`config.mk`:
```
export PLATFORM = asap7
export DESIGN_NAME = cache_axi_bridge
export DESIGN_NICKNAME = d
export VERILOG_FILES = /design/src/rtl/cache_axi_bridge.sv
export SDC_FILE = /design/constraint.sdc
export NUM_CORES = 1
export LEC_CHECK = 0
export ABC_CLOCK_PERIOD_IN_PS = 405
export BUFFER_PORTS_ARGS = -buffer_cell BUFx2_ASAP7_75t_R
export CORE_ASPECT_RATIO = 1.4
export CORE_MARGIN = 1.5
export CORE_UTILIZATION = 40
export CORNER = TC
export CTS_CLUSTER_SIZE = 40
export DETAILED_ROUTE_END_ITERATION = 8
export HOLD_SLACK_MARGIN = 15.0
export PLACE_DENSITY = 0.73
export SLEW_MARGIN = 15
export SYNTH_ARGS = -nofsm -noshare
export SYNTH_HDL_FRONTEND = slang
export SYNTH_SLANG_ARGS = --single-unit
```
`constraint.sdc`:
```
# times in ps, capacitances in fF
create_clock -name clk -period 405 [get_ports clk]
set_clock_uncertainty 5 [all_clocks]
set_input_delay 81 -clock clk [delete_from_list [all_inputs] [get_ports clk]]
set_output_delay 81 -clock clk [all_outputs]
set_load 2 [all_outputs]
```
`src/rtl/cache_axi_bridge.sv`:
```
// Bridges ICache/DCache line refills and DCache writebacks onto one AXI4 master port.
// Independent read and write FSMs; a DCache read waits on a pending writeback to the same line.
//
//   state  | meaning
//   R_IDLE | arbitrate DCache (priority) / ICache refill requests
//   R_AR   | AR channel valid, waiting for arready
//   R_DATA | forwarding R beats to the owning cache until rlast
//   W_IDLE | waiting for a writeback request
//   W_AW   | AW channel valid, waiting for awready
//   W_DATA | streaming the buffered line on W, one word per wready
//   W_RESP | waiting for the B response
module cache_axi_bridge #(
  parameter int LINE_WORDS = 4,
  parameter int ADDR_W     = 32,
  parameter int OFFS_W     = 4
) (
  input  logic                    clk,
  input  logic                    rstn,
  input  logic                    i_rreq,
  input  logic [ADDR_W-1:0]       i_raddr,
  output logic                    i_rgnt,
  output logic                    i_rvalid,
  output logic                    i_rlast,
  input  logic                    d_rreq,
  input  logic [ADDR_W-1:0]       d_raddr,
  output logic                    d_rgnt,
  output logic                    d_rvalid,
  output logic                    d_rlast,
  output logic [31:0]             rdata_o,
  input  logic                    d_wreq,
  input  logic [ADDR_W-1:0]       d_waddr,
  input  logic [32*LINE_WORDS-1:0] d_wline,
  output logic                    d_wgnt,
  output logic                    d_wdone,
  output logic [ADDR_W-1:0]       araddr,
  output logic [7:0]              arlen,
  output logic [3:0]              arid,
  output logic                    arvalid,
  input  logic                    arready,
  input  logic [31:0]             rdata,
  input  logic [3:0]              rid,
  input  logic                    rlast,
  input  logic                    rvalid,
  output logic                    rready,
  output logic [ADDR_W-1:0]       awaddr,
  output logic [7:0]              awlen,
  output logic                    awvalid,
  input  logic                    awready,
  output logic [31:0]             wdata,
  output logic                    wlast,
  output logic                    wvalid,
  input  logic                    wready,
  input  logic                    bvalid,
  output logic                    bready
);

  localparam int CNT_W = (LINE_WORDS > 1) ? $clog2(LINE_WORDS) : 1;
  localparam logic [CNT_W-1:0] LAST_IDX = CNT_W'(LINE_WORDS - 1);
  localparam logic [7:0] BLEN = 8'(LINE_WORDS - 1);
  localparam logic [ADDR_W-1:0] LINE_MASK = ~((ADDR_W'(1) << OFFS_W) - ADDR_W'(1));

  typedef enum logic [1:0] {R_IDLE, R_AR, R_DATA} rstate_t;
  typedef enum logic [1:0] {W_IDLE, W_AW, W_DATA, W_RESP} wstate_t;

  rstate_t rstate, rnext;
  wstate_t wstate, wnext;

  logic [ADDR_W-1:0] raddr_q, waddr_q;
  logic [ADDR_W-1:0] d_rline, i_rline, d_wline_addr;
  logic              rown_d;
  logic              wpend;
  logic [31:0]       wbuf [LINE_WORDS];
  logic [CNT_W-1:0]  wcnt;
  logic              d_sel, i_sel, w_take, blocked, rbeat;
  logic              rid_unused;

  assign rid_unused   = ^rid;
  assign d_rline      = d_raddr & LINE_MASK;
  assign i_rline      = i_raddr & LINE_MASK;
  assign d_wline_addr = d_waddr & LINE_MASK;

  // Also block a same-line read racing a writeback that is being accepted this cycle.
  assign blocked = (wpend && (d_rline == waddr_q)) ||
                   ((wstate == W_IDLE) && d_wreq && (d_rline == d_wline_addr));

  // ---------------- read FSM ----------------
  always_ff @(posedge clk or negedge rstn) begin
    if (!rstn) rstate <= R_IDLE;
    else       rstate <= rnext;
  end

  always_comb begin
    rnext = rstate;
    d_sel = 1'b0;
    i_sel = 1'b0;
    case (rstate)
      R_IDLE: begin
        if (d_rreq && !blocked) begin
          d_sel = 1'b1;
          rnext = R_AR;
        end else if (i_rreq) begin
          i_sel = 1'b1;
          rnext = R_AR;
        end
      end
      R_AR:    if (arready) rnext = R_DATA;
      R_DATA:  if (rvalid && rlast) rnext = R_IDLE;
      default: rnext = R_IDLE;
    endcase
  end

  always_ff @(posedge clk or negedge rstn) begin
    if (!rstn) begin
      raddr_q <= '0;
      rown_d  <= 1'b0;
      d_rgnt  <= 1'b0;
      i_rgnt  <= 1'b0;
    end else begin
      d_rgnt <= d_sel;
      i_rgnt <= i_sel;
      if (d_sel) begin
        raddr_q <= d_rline;
        rown_d  <= 1'b1;
      end else if (i_sel) begin
        raddr_q <= i_rline;
        rown_d  <= 1'b0;
      end
    end
  end

  assign arvalid  = (rstate == R_AR);
  assign araddr   = raddr_q;
  assign arlen    = arvalid ? BLEN : 8'd0;
  assign arid     = arvalid ? {3'b000, rown_d} : 4'd0;
  assign rready   = (rstate == R_DATA);
  assign rbeat    = rready && rvalid;
  assign d_rvalid = rbeat && rown_d;
  assign i_rvalid = rbeat && !rown_d;
  assign d_rlast  = d_rvalid && rlast;
  assign i_rlast  = i_rvalid && rlast;
  assign rdata_o  = rbeat ? rdata : 32'd0;

  // ---------------- write FSM ----------------
  always_ff @(posedge clk or negedge rstn) begin
    if (!rstn) wstate <= W_IDLE;
    else       wstate <= wnext;
  end

  always_comb begin
    wnext  = wstate;
    w_take = 1'b0;
    case (wstate)
      W_IDLE: begin
        if (d_wreq) begin
          w_take = 1'b1;
          wnext  = W_AW;
        end
      end
      W_AW:    if (awready) wnext = W_DATA;
      W_DATA:  if (wready && (wcnt == LAST_IDX)) wnext = W_RESP;
      W_RESP:  if (bvalid) wnext = W_IDLE;
      default: wnext = W_IDLE;
    endcase
  end

  always_ff @(posedge clk or negedge rstn) begin
    if (!rstn) begin
      waddr_q <= '0;
      wpend   <= 1'b0;
      d_wgnt  <= 1'b0;
      wcnt    <= '0;
      for (int i = 0; i < LINE_WORDS; i++) wbuf[i] <= 32'd0;
    end else begin
      d_wgnt <= w_take;
      if (w_take) begin
        waddr_q <= d_wline_addr;
        wpend   <= 1'b1;
        for (int i = 0; i < LINE_WORDS; i++) wbuf[i] <= d_wline[32*i +: 32];
      end
      if (wstate == W_AW)
        wcnt <= '0;
      else if ((wstate == W_DATA) && wready)
        wcnt <= wcnt + CNT_W'(1);
      if ((wstate == W_RESP) && bvalid)
        wpend <= 1'b0;
    end
  end

  assign awvalid = (wstate == W_AW);
  assign awaddr  = waddr_q;
  assign awlen   = awvalid ? BLEN : 8'd0;
  assign wvalid  = (wstate == W_DATA);
  assign wdata   = wvalid ? wbuf[wcnt] : 32'd0;
  assign wlast   = wvalid && (wcnt == LAST_IDX);
  assign bready  = (wstate == W_RESP);
  assign d_wdone = bready && bvalid;

endmodule
```
==> reports/metrics.cfg <==
[status]
status = finished with violations
failed_checks = negative setup slack

[synthesis]
ys_ff_latch = 195
synthCells = 1174
synth_area_leader_cell = DFFASRHQNx1
synth_comb_area_leader = compound AO/OA/AOI/OAI gates
synth_cell_types = 31
synthMostInstantiatedCell = DFFASRHQNx1
yosysWarnings = 1
ys_seq_area_share_pct = 46.2
synth-main-ff-cell = DFFASRHQNx1
syn_area_um2 = 160
synth_adder_area_share_pct = 0
synth.cells.most_frequent = DFFASRHQNx1, AO21x1, INVx1, AND2x2, BUFx2
synth_compound_area_share_pct = 20.0
synth_xor_area_share_pct = 5.01
async_reset_ff_share_pct = 100
synth_top_area_share_pct = 46.2
synth-simple-area-share_pct = 19.8
synth.area.top_cells = DFFASRHQNx1, AO21x1, AND2x2
syn_area_per_cell_um2 = 0.136

[global_routing]
grt_pass1_vias = 11900
track_usage_pct = 10.1
grt_overflow_total = 0
grt_start_max_net_pins = 133
grt_pass1_wl_um = 6690

[clock_tree]
clkSinkCount = 195
clkTransAtPathRegs_ps = 15
cts_tree = built
clock_path_buffers = 2
numCtsBuffers = 17
htree_num_levels = 4
clockRootBuffer = BUFx8
clock_latency_ps = 81

[detailed_routing]
dr_wl_m3_um = 2140
postRouteAntennaNets = 0
drt-initial-drc-count = 276
routed_wl_um = 4700
vias = 13100
drc_errors = 0
wl_m4_um = 875
routed_via_density = 6.67
m2_length_um = 1530
routedWlPerCell_um = 2.39
first_pass_iters = 4

[floorplanning]
dieArea_um2 = 531
coreArea_um2 = 396
die_w_um = 19.9
io_pins = 433
die_height_um = 26.7
rows = 87
initial_utilization_pct = 40.5

[timing]
finalSetupTns_ps = -2.23
rsz0062_at_grt = true
drv_slew = 0
fin_crit_sh_pct = 101
setup_slack_ps = -2.23
max_slew.worst_pin.slew_ps = 187
fmax_ghz = 2.46
period_needed_ps = 407
slew_headroom_pct = 41.7
finalHoldViolations = 0
setup_viol = 1

[setup_path]
critical_path_class = flip-flop to primary output
startpoint_type = flip-flop
ff2ff_setup_slack_ps = 47
cp-end-kind = primary output
required_ps = 319
worstPathMaxFanout = 33
rr_endpoint = wbuf[21]
r2r_start = wstate[1]
critPathArrivalTime_ps = 321
ff2ff_path_depth = 7

[place]
gp_congestion = 0.592
port_buffers = 393
place.detailed.hpwl_um = 3480
dp.cells = 1874

[final_layout]
multi_input_area_um2 = 72.4
drive_gt1_share_pct = 46.9
register_area_um2 = 73.9
antennaDiodeCount = 0
fillCellCount = 1986
area_growth_pct = 32.9
nets = 2050
stdcell_count = 1966

[worst_hold_path]
hold_path.class = input pin to flip-flop
hold_depth = 2
holdPathEnd = wbuf[110]
hp-start = d_wline[14]

[power_and_ir_drop]
power.density_nw_per_um2 = 15700
p_leak_nw = 159
design_power_total_w = 0.00334
irDropWorstVdd_mv = 4.31

[run]
max_cap_viol_count = 0

-- worst max-delay path by stage --
stage	from	end	slack, ps	cells after the start
after global placement	d_raddr[21]	rstate[0]	35	8
after floorplan	d_waddr[18]	rown_d	85	8
final	wcnt[0]	wdata[1]	-2	4
after detailed placement	d_raddr[21]	rstate[0]	34	8
after CTS	wcnt[0]	wdata[1]	0.7	5
after global routing	wcnt[0]	wdata[27]	-4	5
-- report_power, final --
group | total, W | internal (W) | switching (W) | leakage [nW]
combinational | 0.00165 | 0.000855 | 0.000796 | 115
clock | 0.000571 | 0.000318 | 0.000253 | 10.7
sequential | 0.00112 | 0.000954 | 0.000168 | 33.3
-- what timing repair did --
| action | in CTS | in global routing |
|---|---|---|
| cloned | 0 | 6 |
| setup endpoints to repair | 34 | 33 |
| setup buffers | 0 | 2 |
| hold buffers | 29 | 23 |
| gates resized for setup | 1 | 21 |
| endpoints found under the hold margin | 31 | 23 |
| pin swaps | 0 | 11 |
-- area by class of cell --
| cell class | count | area share, % |
|---|---|---|
| tie | 218 | 4.48 |
| timing repair buffer | 480 | 17.7 |
| multi-input combinational | 729 | 34.0 |
| inverter | 138 | 2.86 |
| tap | 174 | 2.38 |
| clock buffer | 19 | 2.67 |
| clock inverter | 13 | 1.11 |
| sequential | 195 | 34.7 |
-- cells in the final DEF (no fill, tap or decap), drive strengths merged, types with 2 or more instances in the layout --
cell       synthesis  layout
BUF              110     499
DFFASRHQN        195     195
TIEHI              1     195
AO21             187     187
INV              138     146
AND2             130     130
NAND2             71      71
OA211             66      66
NOR2              65      65
OA21              64      64
XOR2              50      50
AND3              35      35
OR4               35      35
TIELO              1      23
AND4               9       9
CKINVDC            0       5
OR3                4       4
OA22               2       2
AO32               2       2
AO22               2       2
-- critical path, cell delays in order, from the launching register on --
cell	delay, ps
DFFASRHQNx1	77
BUFx24	41
OA211x2	53
OA21x2	25
BUFx3	20
-- flip-flops by register name, indices dropped and copies added (netlist names) --
register,cells
rown_d,1
rstate,2
wstate,2
wpend,1
araddr,28
d_rgnt,1
d_wgnt,1
wcnt,2
i_rgnt,1
awaddr,28
wbuf,128
-- cells by family (layout without fill, tap and decap cells) --
group,count (synthesis),in the layout
DFF,195,195
buffers and inverters,248,650
xor gates and xnor gates,50,50
AOI/OAI and AO/OA,327,327
other,2,218
and+or+nand+nor,352,352
-- metrics by stage --
step                      setup slack [ps]  hold WS (ps)  utilization (%)  instance area (µm²)
after floorplan                       85.0          54.8                -                  170
after global placement                35.5          64.1             50.1                  198
after detailed placement              33.7          64.1             50.1                  198
after CTS                            0.720          15.0             52.7                  209
after global routing                 -3.92          15.0             53.8                  213
final                                -2.23          17.6             53.8                  213
-- layer usage --
metal  track usage [%]  part of all wire [%]  vias up
M7                   0                     0        -
M6                   0                     0        0
M5                2.49                   3.2        4
M4                7.52                    19      141
M3                19.1                    46     1094
M2                20.8                    32     7069
M1                   -                     -     4812
Note: power is estimated with default switching activity, not from simulation.
